[src/rtl/fetch_unit.sv]
// fetch_unit: instruction fetch stage feeding the decoder.
// Keeps the PC and issues one word read at a time to instruction memory.
// Buffers returned words in a small FIFO and presents {instr, instr_pc} to decode.
// A redirect flushes the buffer and discards any stale in-flight response.
// Optional feature macro: FETCH_MISALIGN_TRAP_EN. When defined, the instr_misaligned
// output is added and fetch halts after an unaligned redirect target. When undefined,
// the low two bits of redirect_pc are forced to zero.
module fetch_unit #(
    parameter int unsigned           DATA_WIDTH = 32,
    parameter int unsigned           ADDR_WIDTH = 32,
    parameter logic [ADDR_WIDTH-1:0] RESET_PC   = '0,
    parameter int unsigned           FIFO_DEPTH = 2
) (
    input  logic                  clk,
    input  logic                  rst_n,
    output logic                  imem_req_valid,
    input  logic                  imem_req_ready,
    output logic [ADDR_WIDTH-1:0] imem_addr,
    input  logic                  imem_resp_valid,
    input  logic [DATA_WIDTH-1:0] imem_resp_data,
    input  logic                  redirect_valid,
    input  logic [ADDR_WIDTH-1:0] redirect_pc,
    output logic                  instr_valid,
    input  logic                  instr_ready,
    output logic [DATA_WIDTH-1:0] instr,
    output logic [ADDR_WIDTH-1:0] instr_pc
`ifdef FETCH_MISALIGN_TRAP_EN
    ,
    output logic                  instr_misaligned
`endif
);

    localparam int unsigned           PTR_W     = (FIFO_DEPTH > 1) ? $clog2(FIFO_DEPTH) : 1;
    localparam int unsigned           CNT_W     = PTR_W + 1;
    localparam logic [CNT_W-1:0]      DEPTH_CNT = CNT_W'(FIFO_DEPTH);
    localparam logic [ADDR_WIDTH-1:0] PC_STEP   = ADDR_WIDTH'(4);

    // IDLE: buffer has no room; REQ: request presented; WAIT: one request outstanding;
    // DROP: outstanding response belongs to a flushed path.
    typedef enum logic [1:0] {
        StIdle,
        StReq,
        StWait,
        StDrop
    } state_e;

    state_e                state_q, state_d;
    logic [ADDR_WIDTH-1:0] pc_q, pc_d;
    logic [ADDR_WIDTH-1:0] req_addr_q, req_addr_d;
    logic                  req_valid_q, req_valid_d;

    logic [DATA_WIDTH-1:0] buf_data_q [FIFO_DEPTH];
    logic [ADDR_WIDTH-1:0] buf_pc_q   [FIFO_DEPTH];
    logic [PTR_W-1:0]      wr_ptr_q, wr_ptr_d;
    logic [PTR_W-1:0]      rd_ptr_q, rd_ptr_d;
    logic [CNT_W-1:0]      count_q, count_d;
    logic [CNT_W-1:0]      count_after_pop;

    logic                  instr_valid_q, instr_valid_d;
    logic [DATA_WIDTH-1:0] instr_q, instr_d;
    logic [ADDR_WIDTH-1:0] instr_pc_q, instr_pc_d;

    logic                  push;
    logic                  pop;
    logic [ADDR_WIDTH-1:0] redir_target;
    logic                  redir_bad;
    logic                  halted;

`ifdef FETCH_MISALIGN_TRAP_EN
    logic misaligned_q, misaligned_d;

    assign redir_target     = redirect_pc;
    assign redir_bad        = redirect_valid && (redirect_pc[1:0] != 2'b00);
    assign halted           = misaligned_q;
    assign instr_misaligned = misaligned_q;

    // Trap flag: every redirect rewrites it with the alignment of its target
    always_comb begin
        misaligned_d = misaligned_q;
        if (redirect_valid) begin
            misaligned_d = redir_bad;
        end
    end

    // Trap flag register
    always_ff @(posedge clk or negedge rst_n) begin
        if (!rst_n) begin
            misaligned_q <= 1'b0;
        end else begin
            misaligned_q <= misaligned_d;
        end
    end
`else
    logic [1:0] unused_redirect_lo;

    assign unused_redirect_lo = redirect_pc[1:0];
    assign redir_target       = {redirect_pc[ADDR_WIDTH-1:2], 2'b00};
    assign redir_bad          = 1'b0;
    assign halted             = 1'b0;
`endif

    // A redirect kills both the push of a same-cycle response and any pop.
    assign push            = (state_q == StWait) && imem_resp_valid && !redirect_valid;
    assign pop             = instr_valid_q && instr_ready && !redirect_valid;
    assign count_after_pop = count_q - CNT_W'(pop);

    // Buffer pointers/occupancy and the registered head presented to decode
    always_comb begin
        wr_ptr_d      = wr_ptr_q;
        rd_ptr_d      = rd_ptr_q;
        count_d       = count_q;
        instr_valid_d = instr_valid_q;
        instr_d       = instr_q;
        instr_pc_d    = instr_pc_q;
        if (redirect_valid) begin
            wr_ptr_d      = '0;
            rd_ptr_d      = '0;
            count_d       = '0;
            instr_valid_d = 1'b0;
            if (redir_bad) begin
                instr_pc_d = redirect_pc;
            end
        end else begin
            if (push) begin
                wr_ptr_d = wr_ptr_q + PTR_W'(1);
            end
            if (pop) begin
                rd_ptr_d = rd_ptr_q + PTR_W'(1);
            end
            count_d       = count_after_pop + CNT_W'(push);
            instr_valid_d = (count_d != '0);
            if (count_after_pop == '0) begin
                // Buffer drains this cycle: a pushed word bypasses straight to the head
                if (push) begin
                    instr_d    = imem_resp_data;
                    instr_pc_d = req_addr_q;
                end
            end else begin
                instr_d    = buf_data_q[rd_ptr_d];
                instr_pc_d = buf_pc_q[rd_ptr_d];
            end
        end
    end

    // Fetch FSM next state, PC update and request-address capture
    always_comb begin
        state_d    = state_q;
        pc_d       = pc_q;
        req_addr_d = req_addr_q;
        unique case (state_q)
            StIdle: begin
                // Nothing is reserved in IDLE, so occupancy alone decides
                if (!halted && (count_q < DEPTH_CNT)) begin
                    state_d = StReq;
                end
            end
            StReq: begin
                if (imem_req_ready) begin
                    pc_d       = pc_q + PC_STEP;
                    req_addr_d = pc_q;
                    state_d    = StWait;
                end
            end
            StWait: begin
                if (imem_resp_valid) begin
                    state_d = (count_d < DEPTH_CNT) ? StReq : StIdle;
                end
            end
            StDrop: begin
                if (imem_resp_valid) begin
                    state_d = halted ? StIdle : StReq;
                end
            end
            default: state_d = StIdle;
        endcase

        if (redirect_valid) begin
            pc_d = redir_target;
            unique case (state_q)
                // A response landing with the redirect retires the outstanding request
                StWait:  state_d = imem_resp_valid ? StReq : StDrop;
                // Handshake completes this cycle, so its response must be dropped
                StReq:   state_d = imem_req_ready ? StDrop : StReq;
                // Leave DROP only once the stale response has actually arrived
                StDrop:  state_d = imem_resp_valid ? StReq : StDrop;
                default: state_d = StReq;
            endcase
            if (redir_bad && (state_d == StReq)) begin
                state_d = StIdle;
            end
        end

        req_valid_d = (state_d == StReq);
    end

    // Control state and registered outputs
    always_ff @(posedge clk or negedge rst_n) begin
        if (!rst_n) begin
            state_q       <= StIdle;
            pc_q          <= RESET_PC;
            req_addr_q    <= RESET_PC;
            req_valid_q   <= 1'b0;
            wr_ptr_q      <= '0;
            rd_ptr_q      <= '0;
            count_q       <= '0;
            instr_valid_q <= 1'b0;
            instr_q       <= '0;
            instr_pc_q    <= '0;
        end else begin
            state_q       <= state_d;
            pc_q          <= pc_d;
            req_addr_q    <= req_addr_d;
            req_valid_q   <= req_valid_d;
            wr_ptr_q      <= wr_ptr_d;
            rd_ptr_q      <= rd_ptr_d;
            count_q       <= count_d;
            instr_valid_q <= instr_valid_d;
            instr_q       <= instr_d;
            instr_pc_q    <= instr_pc_d;
        end
    end

    // Buffer storage; contents are qualified by count_q so no reset is needed
    always_ff @(posedge clk) begin
        if (push) begin
            buf_data_q[wr_ptr_q] <= imem_resp_data;
            buf_pc_q[wr_ptr_q]   <= req_addr_q;
        end
    end

    // imem_addr tracks the PC, which stays put while a request waits for ready
    assign imem_req_valid = req_valid_q;
    assign imem_addr      = pc_q;
    assign instr_valid    = instr_valid_q;
    assign instr          = instr_q;
    assign instr_pc       = instr_pc_q;

endmodule

[config.mk]
export PLATFORM = asap7
export DESIGN_NAME = fetch_unit
export DESIGN_NICKNAME = d
export VERILOG_FILES = /design/src/rtl/fetch_unit.sv
export SDC_FILE = /design/constraint.sdc
export NUM_CORES = 1
export LEC_CHECK = 0
export ABC_CLOCK_PERIOD_IN_PS = 295
export BUFFER_PORTS_ARGS = -buffer_cell BUFx2_ASAP7_75t_R
export CORE_ASPECT_RATIO = 1.1
export CORE_MARGIN = 1
export CORE_UTILIZATION = 59
export CORNER = BC
export DETAILED_ROUTE_END_ITERATION = 10
export PLACE_DENSITY = 0.82
export SLEW_MARGIN = 20
export SYNTH_ARGS = -nofsm -noshare
export SYNTH_HDL_FRONTEND = slang
export SYNTH_SLANG_ARGS = --single-unit
[constraint.sdc]
# times in ps, capacitances in fF
create_clock -name clk -period 295 [get_ports clk]
set_clock_uncertainty 15 [all_clocks]
set_input_delay 14.75 -clock clk [delete_from_list [all_inputs] [get_ports clk]]
set_output_delay 14.75 -clock clk [all_outputs]
set_load 5 [all_outputs]
==> flow_summary.toml, run 1 <==
[status]
status = "finished clean"

[route]
drt_wl_total_um = 4718
first_iter_violations = 397
avgViaCountPerCell = 7.166
drtAntennaViolNets = 0
vias = 15113
drc = 0
wire_per_inst_um = 2.237
drtPass1Iterations = 4

[timing]
finalSetupTns_ps = 0
fin_ws_ps = 21.60
final_min_period_over_clock_period_pct = 92.68
slew_headroom_pct = 58.15
tightestPinTransition_ps = 133.9
setup_viol = 0
fmax_mhz = 3658
rsz0062_at_grt = "false"
final_hold_viol_count = 0
slew_viol_final = 0
fin_crit_ps = 273.4

[synthesis]
synth_top_cell_by_area = "DFFASRHQNx1"
yosysMostFrequentCell = "INVx1"
syn-cell-area_um2 = 182.0
syn_inst = 1294
synthFlopType = "DFFASRHQNx1"
synth.top_cell.area_share_pct = 27.08
yosys_warnings = 1
ys_types = 38
yosys-top-cells-area = "DFFASRHQNx1 (27%), DFFHQNx1 (20%), OA21x2 (5.4%), AOI22x1 (5.0%), AO21x1 (4.6%)"
synth.avg_cell_area_um2 = 0.1407
async_flop_share_pct = 51.18
ys_seq_area_share_pct = 46.94
synthTopCellsByCount = "INVx1 (134), DFFASRHQNx1 (130), DFFHQNx1 (124)"
synth-seq-cells = 254

[floorplan]
coreArea_um2 = 301.9
die_h_um = 20.42
dieArea_um2 = 382.8
ios = 168
die_x_um = 18.75
start_util_pct = 60.30
num_rows = 67

[clock_tree]
cts_num_sinks = 254
clk_pin_slew_worst_paths_ps = 15
clockBufferDepth = 3
clockRootBuffer = "BUFx4"
cts_buffers = 29
cts_tree = "built"
cts_max_level = 1
insertion_delay_ps = 77
cts_resized = 0

[global_route]
grt_max_degree = 68
grt_pass1_vias = 13879
grt_pass1_wl_um = 6924
grt.overflow.total = 0
grt_use_total_pct = 13.82

[place]
placed_area_um2 = 198.9
place_congestion = 0.5655
dp_cells = 1648
dp_slack_ps = 38.03
dp_hpwl_um = 2536
port_buffers = 161

[layout]
n_antenna_cell = 0
fill_cells = 1291
area_delta_synth_final_pct = 29.64
drive_gt1_share_pct = 47.95
instances_no_fill = 2109
nNetsFinal = 2022
design_area_um2 = 235.9

[power]
peakVddDrop_v = 0.01333
p_leak_nw = 135.7
p_per_area_mw_per_mm2 = 22410

[setup_path]
cpMostUsedCell = "OR5x1"
cp_max_fo = 12
critPathTopFamily = "simple AND/OR/NAND/NOR gates"
slowest_delay_ps = 58
cp_cell_sequence = "OR5x1, OR3x2, OR5x1, XNOR2x2, AO21x1, BUFx2"
required_ps = 340
r2r_cells = 6
cp_slowest_cell = "DFFASRHQNx1"
crit_cells = 6
end_kind = "flop"
worst_ep_arrival_time_ps = 319
path_buf_inv = 1
crit_type = "flop to flop"
start_kind = "flop"

[worst_hold_path]
holdCritPathClass = "primary input to flop"
holdPathStages = 8

[job]
max_cap_violations = 0
report_power, final:
part	switching, mW	internal, mW
logic	0.942	0.959
clock network	0.473	0.600
registers	0.377	1.94
total	1.79	3.50
metal layers:
| layer | vias up | wire length [µm] | track usage, % |
|---|---|---|---|
| M4 | 178 | 641 | 3.430 |
| M5 | 4 | 157 | 2.176 |
| M2 | 8029 | 1382 | 29.21 |
| M6 | 2 | 1 | 0 |
| M1 | 5598 | - | - |
| M3 | 1302 | 2530 | 31.87 |
| M7 | - | 5 | 0 |
repair_timing:
action,4_1_cts,5_1_grt
endpoints found under the hold margin,346,113
setup endpoints to repair,0,0
hold buffers,342,65
setup buffers,0,0
cells by family (layout without fill, tap and decap cells):
kind of cell	count (synthesis)	after routing	share of synthesized area, %
AND/OR/NAND/NOR	369	369	18.16
buffers and inverters	247	796	8.147
other	2	134	0.04807
XOR/XNOR	19	19	1.674
flip-flops	254	254	46.94
AO/OA/AOI/OAI	403	403	25.03
worst register-to-register path: cells and delay by family, from the launching register on:
kind                      cells  stage delay, ps
DFF                           1              58
AOI/OAI and AO/OA             1              14
xor gates and xnor gates      1              25
and+or+nand+nor               3             133
buffers and inverters         1              14
final timing paths:
check / slack (ps) / end / startpoint
setup / recovery: 22 / imem_addr[31] / imem_addr[9]
hold / removal: 5 / imem_addr[26] / redirect_pc[26]
setup reg to reg: 22 / imem_addr[31] / imem_addr[9]
hold reg to reg: 21 / buf_pc_q[1][15] / buf_pc_q[1][15]
max in group asynchronous: 215 / req_addr_q[21] / rst_n
min in group asynchronous: 6 / instr_pc[5] / rst_n
final cells by class:
type / instances / area, µm² / area share [%]
Clock inverter: 3 / 0.1895 / 0.08033
Multi-Input combinational cell: 791 / 81.69 / 34.62
Tie cell: 134 / 5.861 / 2.484
Sequential cell: 254 / 85.44 / 36.21
Inverter: 136 / 6.022 / 2.552
Tap cell: 134 / 3.907 / 1.656
Timing Repair Buffer: 606 / 45.62 / 19.34
Clock buffer: 51 / 7.217 / 3.059
placed cells by master, fill, tap and decap left out, drive strengths merged, types with 16 or more instances in the layout:
cell type	instances
OA211	66
NOR2	68
AND2	83
OA21	97
INV	139
BUF	657
NAND2	34
AOI22	63
OR3	75
OR4	16
AO21	96
AND3	70
AOI21	63
DFFASRHQN	130
DFFHQN	124
TIEHI	130
XNOR2	18
registers in the layout, summed over array words and instances (netlist names):
signal          count
imem_req_valid      1
buf_data_q         64
wr_ptr_q            1
state_q             2
instr_pc           30
instr              32
instr_valid         1
imem_addr          30
count_q             2
req_addr_q         30
buf_pc_q           60
rd_ptr_q            1
per-stage QoR:
stage                     power [mW]  hold WS, ps  utilization, %
after global placement         4.006        7.421           65.88
after CTS                      5.221       -53.29           76.60
after floorplan                3.671       -17.15               -
final                          5.287        5.002           78.17
after global routing           5.416       0.1297           78.17
after detailed placement       4.033        7.776           65.88
(Power assumes the default switching activity.)
==> run 2: changes to the inputs <==
--- a/config.mk
+++ b/config.mk
@@ -13,6 +13,7 @@
 export CORNER = BC
 export DETAILED_ROUTE_END_ITERATION = 10
 export PLACE_DENSITY = 0.82
+export RECOVER_POWER = 50
 export SLEW_MARGIN = 20
 export SYNTH_ARGS = -nofsm -noshare
 export SYNTH_HDL_FRONTEND = slang
==> run 2 against run 1 <==
Net effect:
- power hardly changed
- setup slack is essentially flat
- combinational power barely moved
- critical path type unchanged
==> flow_summary.toml, run 2 (synthesis gave the netlist of run 1 again) <==
[timing]
fmax_mhz = 3658
finalSetupTns_ps = 0
slew_headroom_pct = 26.26
rsz0062_at_grt = "false"
tightestPinTransition_ps = 236.0
fin_crit_ps = 273.4
holdWs_ps = 5.002
setup_viol = 0
slew_viol_final = 0
final_hold_viol_count = 0
final_min_period_over_clock_period_pct = 92.68

[layout]
fill_cells = 1296
nNetsFinal = 2022
final_common_cell = "BUFx2"
n_antenna_cell = 0
largest_reg_flops = 64
area_delta_synth_final_pct = 29.57
final_cell_mix = "BUFx2 (583), INVx1 (135), DFFASRHQNx1 (130), TIEHIx1 (130), DFFHQNx1 (124)"
largest-register = "buf_data_q"
drive_gt1_share_pct = 47.95

[clock_tree]
cts_num_sinks = 254
insertion_delay_ps = 77
cts_buffers = 29
cts_tree = "built"
clockBufferDepth = 3
cts_max_level = 1
clockRootBuffer = "BUFx4"
clk_pin_slew_worst_paths_ps = 15

[setup_path]
crit_type = "flop to flop"
cp_slowest_cell = "DFFASRHQNx1"
cp_cell_sequence = "OR5x1, OR3x2, OR5x1, XNOR2x2, AO21x1, BUFx2"
cpMostUsedCell = "OR5x1"
required_ps = 340
cp_max_fo = 12
slowest_delay_ps = 58
end_kind = "flop"
start_kind = "flop"
worst_ep_arrival_time_ps = 319

[power]
intPower_mw = 3.495
p_leak_nw = 135.5
power.switching_mw = 1.791
peakVddDrop_v = 0.01333
p_per_area_mw_per_mm2 = 22420
finalPower_mw = 5.287
clkPwrFrac_pct = 20.3
swShare_pct = 33.88
combPwrFrac_pct = 35.9
seqPwrFrac_pct = 43.8

[floorplan]
die_x_um = 18.75
start_util_pct = 60.30
ios = 168
die_h_um = 20.42
coreArea_um2 = 301.9
dieArea_um2 = 382.8
num_rows = 67

[place]
place_congestion = 0.5655
dp_hpwl_um = 2536
port_buffers = 161

[status]
status = "finished clean"

[global_route]
grt_use_total_pct = 13.82
grt_max_degree = 68
grt_pass1_vias = 13879
grt.overflow.total = 0
grt_pass1_wl_um = 6924

[route]
wire_per_inst_um = 2.237
vias = 15117
drtAntennaViolNets = 0
drt_wl_total_um = 4718
avgViaCountPerCell = 7.168
first_iter_violations = 397
drc = 0
drtPass1Iterations = 4

[worst_hold_path]
holdCritPathClass = "primary input to flop"

[job]
max_cap_violations = 0
## run 2: changes by cell type in the layout (fill, tap and decap cells not counted)
cell,before,now
BUFx2,578,583
BUFx3,24,20
BUFx6f,15,14
## run 2: worst paths after layout
path / from / endpoint / slack [ps] / depth (start not counted)
max in group asynchronous: rst_n / req_addr_q[21] / 162 / 7
hold reg to reg: buf_pc_q[1][15] / buf_pc_q[1][15] / 21 / 1
setup reg to reg: imem_addr[9] / imem_addr[31] / 22 / 6
hold / removal: redirect_pc[26] / imem_addr[26] / 5 / 8
setup / recovery: imem_addr[9] / imem_addr[31] / 22 / 6
min in group asynchronous: rst_n / instr[27] / 11 / 7
## run 2: timing repair
action                                 in CTS  in global routing
hold buffers                              342                 65
setup buffers                               0                  0
endpoints found under the hold margin     346                113
gates resized for setup                     0                  0
## run 2: worst max-delay path, delay by kind of cell, from the launching register on
family | cells | cell delay (ps)
xor+xnor | 1 | 25
compound gates | 1 | 14
simple gates | 3 | 128
buf+inv | 1 | 14
flops | 1 | 58
## run 2: metrics by stage
step                      utilization (%)  instances  instance area, µm²  worst slack (ps)
after global placement              65.88       1648               198.9             38.86
after CTS                           76.60       2044               231.2             32.63
final                               78.12       2109               235.8             21.60
after detailed placement            65.88       1648               198.9             38.03
after global routing                78.12       2109               235.8             19.13
after floorplan                         -       1426               187.8             61.43
## run 2: area by class of cell
class / instances / area, µm² / share of cell area (%)
clock inverters: 3 / 0.1895 / 0.08038
clock buffers: 51 / 7.217 / 3.060
multi-input cells: 791 / 81.69 / 34.64
well taps: 134 / 3.907 / 1.657
flip-flops and latches: 254 / 85.44 / 36.23
tie cells: 134 / 5.861 / 2.485
inverters: 136 / 6.022 / 2.553
repair buffers: 606 / 45.49 / 19.29
## run 2: power groups by stage
stage / combinational (mW) / clock [mW] / sequential (mW)
after floorplan: 1.39 / 0 / 2.28
after global placement: 1.68 / 0 / 2.33
after detailed placement: 1.69 / 0 / 2.34
after CTS: 1.85 / 1.07 / 2.30
after global routing: 1.97 / 1.11 / 2.33
final: 1.90 / 1.07 / 2.31
## run 2: per-layer routing
metal,routed length (µm),track usage [%]
M7,5,0
M6,1,0
M5,157,2.176
M4,640,3.430
M3,2531,31.87
M2,1382,29.21
==> run 3: changes to the inputs <==
--- a/config.mk
+++ b/config.mk
@@ -5,6 +5,7 @@
 export SDC_FILE = /design/constraint.sdc
 export NUM_CORES = 1
 export LEC_CHECK = 0
+export ABC_AREA = 1
 export ABC_CLOCK_PERIOD_IN_PS = 295
 export BUFFER_PORTS_ARGS = -buffer_cell BUFx2_ASAP7_75t_R
 export CORE_ASPECT_RATIO = 1.1
@@ -12,6 +13,7 @@
 export CORE_UTILIZATION = 59
 export CORNER = BC
 export DETAILED_ROUTE_END_ITERATION = 10
+export GPL_TIMING_DRIVEN = 0
 export PLACE_DENSITY = 0.82
 export RECOVER_POWER = 50
 export SLEW_MARGIN = 20
==> run 3 against run 2 <==
Net effect:
- the run now ends with negative hold slack unresolved
- clock power grew 20%
- utilization grew 0.75 points
- hold slack lost 9.8 ps
==> flow_summary.toml, run 3 <==
[route]
drtPass1Iterations = 4
first_iter_violations = 258
avgViaCountPerCell = 6.632
vias = 15061
wire_per_inst_um = 1.983
drtAntennaViolNets = 0
drc = 0
drt_wl_total_um = 4504

[layout]
largest_reg_flops = 64
drive_gt1_share_pct = 39.81
nNetsFinal = 2182
area_delta_synth_final_pct = 31.18
n_antenna_cell = 0
final_cell_mix = "BUFx2 (613), INVx1 (196), AO21x1 (180)"
largest-register = "buf_data_q"
final_common_cell = "BUFx2"
design_area_um2 = 244.8
instances_no_fill = 2271

[timing]
fin_crit_ps = 288.8
fmax_mhz = 3463
setup_viol = 0
final_hold_viol_count = 2
finalSetupTns_ps = 0
fin_ws_ps = 6.249
slew_headroom_pct = 36.39
final_min_period_over_clock_period_pct = 97.88
rsz0062_at_grt = "false"
slew_viol_final = 0
tightestPinTransition_ps = 203.6
holdWs_ps = -4.815

[setup_path]
required_ps = 340
r2r_cells = 10
worst_ep_arrival_time_ps = 334
cp_cell_sequence = "NOR2x1, NAND2x1, NOR2x1, AND2x4, INVx2, OR2x2, BUFx2, XOR2x2, OAI21x1, BUFx2"
cp_max_fo = 8
crit_type = "flop to flop"
slowest_delay_ps = 55
cp_slowest_cell = "DFFASRHQNx1"
end_kind = "flop"
start_kind = "flop"

[floorplan]
ios = 168
dieArea_um2 = 391.4
coreArea_um2 = 310.3
start_util_pct = 60.12
die_h_um = 20.65
num_rows = 68
die_x_um = 18.96

[synthesis]
synthFlopType = "DFFASRHQNx1"
syn_inst = 1408
ys_types = 35
synth_top_cell_by_area = "DFFASRHQNx1"
ys_seq_area_share_pct = 45.79
yosys-top-cells-area = "DFFASRHQNx1 (26%), DFFHQNx1 (19%), AO21x1 (8.4%), NOR2x1 (6.8%), NAND2x1 (6.8%)"
async_flop_share_pct = 51.18
syn-cell-area_um2 = 186.6
synthTopCellsByCount = "INVx1 (195), AO21x1 (180), NOR2x1 (146)"
yosysMostFrequentCell = "INVx1"
synth-seq-cells = 254
synth.top_cell.area_share_pct = 26.41
yosys_warnings = 1
synth.avg_cell_area_um2 = 0.1325

[place]
placed_area_um2 = 208.7
dp_hpwl_um = 2739
port_buffers = 160
dp_slack_ps = 34.78
place_congestion = 0.5571
dp_cells = 1838

[global_route]
grt_max_degree = 53
grt_pass1_vias = 14401
grt.overflow.total = 0
grt_pass1_wl_um = 7239
grt_use_total_pct = 13.92

[clock_tree]
cts_buffers = 29
insertion_delay_ps = 76
post-cts-setup-buffers = 0
clockRootBuffer = "BUFx4"
clockBufferDepth = 3
cts_max_level = 1
cts_resized = 0
clk_pin_slew_worst_paths_ps = 13
cts_num_sinks = 254
cts_tree = "built"
hold_buffers = 379

[status]
violations = "negative hold slack"
status = "complete, but fails checks"

[power]
peakVddDrop_v = 0.006575
p_leak_nw = 135.8
p_per_area_mw_per_mm2 = 24370

[worst_hold_path]
holdCritPathClass = "primary input to async pin"

[job]
max_cap_violations = 0
[run 3: path summary, 6_finish.rpt]
| path | startpoint | endpoint | slack [ps] |
|---|---|---|---|
| worst min-delay path | rst_n | imem_addr[2] | -5 |
| worst max register to register | imem_addr[2] | imem_addr[24] | 6 |
| min in group clk | instr_ready | count_q[0] | 3 |
| max in group asynchronous | rst_n | instr[8] | 137 |
| worst min register to register | buf_pc_q[1][9] | buf_pc_q[1][9] | 30 |
| worst max-delay path | imem_addr[2] | imem_addr[24] | 6 |
[run 3: final cells by class]
| cell class | instances | area (µm²) |
|---|---|---|
| Tie cell | 134 | 5.861 |
| Sequential cell | 254 | 85.44 |
| Inverter | 199 | 8.763 |
| Clock inverter | 3 | 0.2187 |
| Fill cell | 1366 | 65.57 |
| Timing Repair Buffer | 541 | 39.47 |
| Tap cell | 136 | 3.966 |
| Buffer | 91 | 8.194 |
| Clock buffer | 51 | 8.879 |
| Multi-Input combinational cell | 862 | 83.97 |
[run 3: cells by family after synthesis]
family | count (synthesis) | synth area share [%]
AOI/OAI and AO/OA | 428 | 23.67
and+or+nand+nor | 418 | 20.02
buffers and inverters | 290 | 9.096
DFF | 254 | 45.79
xor gates and xnor gates | 16 | 1.375
other | 2 | 0.04689
[run 3: report_power, final]
| group | internal, mW | total, mW | leakage (nW) | switching (mW) |
|---|---|---|---|---|
| clock network | 0.791 | 1.28 | 8.01 | 0.488 |
| registers | 1.90 | 2.19 | 34.1 | 0.297 |
| logic | 1.18 | 2.49 | 93.7 | 1.31 |
[run 3: metrics by stage]
| stage | utilization, % | power, mW |
|---|---|---|
| 3_3_place_gp | 67.02 | 4.439 |
| 6_report | 78.87 | 5.964 |
| 2_1_floorplan | - | 4.062 |
| 3_5_place_dp | 67.24 | 4.467 |
| 5_1_grt | 78.87 | 6.126 |
| 4_1_cts | 79.07 | 5.934 |
[run 3: worst max-delay path, delay by kind of cell (launching register included)]
| family | cells | cell delay, ps |
|---|---|---|
| AO/OA/AOI/OAI | 1 | 8 |
| XOR/XNOR | 1 | 24 |
| buffers and inverters | 3 | 50 |
| flip-flops | 1 | 55 |
| AND/OR/NAND/NOR | 5 | 116 |
[run 3: routing by layer]
layer	share of wire (%)	routed length [µm]	up-vias	GRT usage, %
M5	2.8	125	2	2.784
M4	11	478	144	3.034
M2	33	1494	8091	30.05
M7	0	0	-	0
M6	0	0	0	0
M1	-	-	5743	-
M3	53	2406	1081	31.39
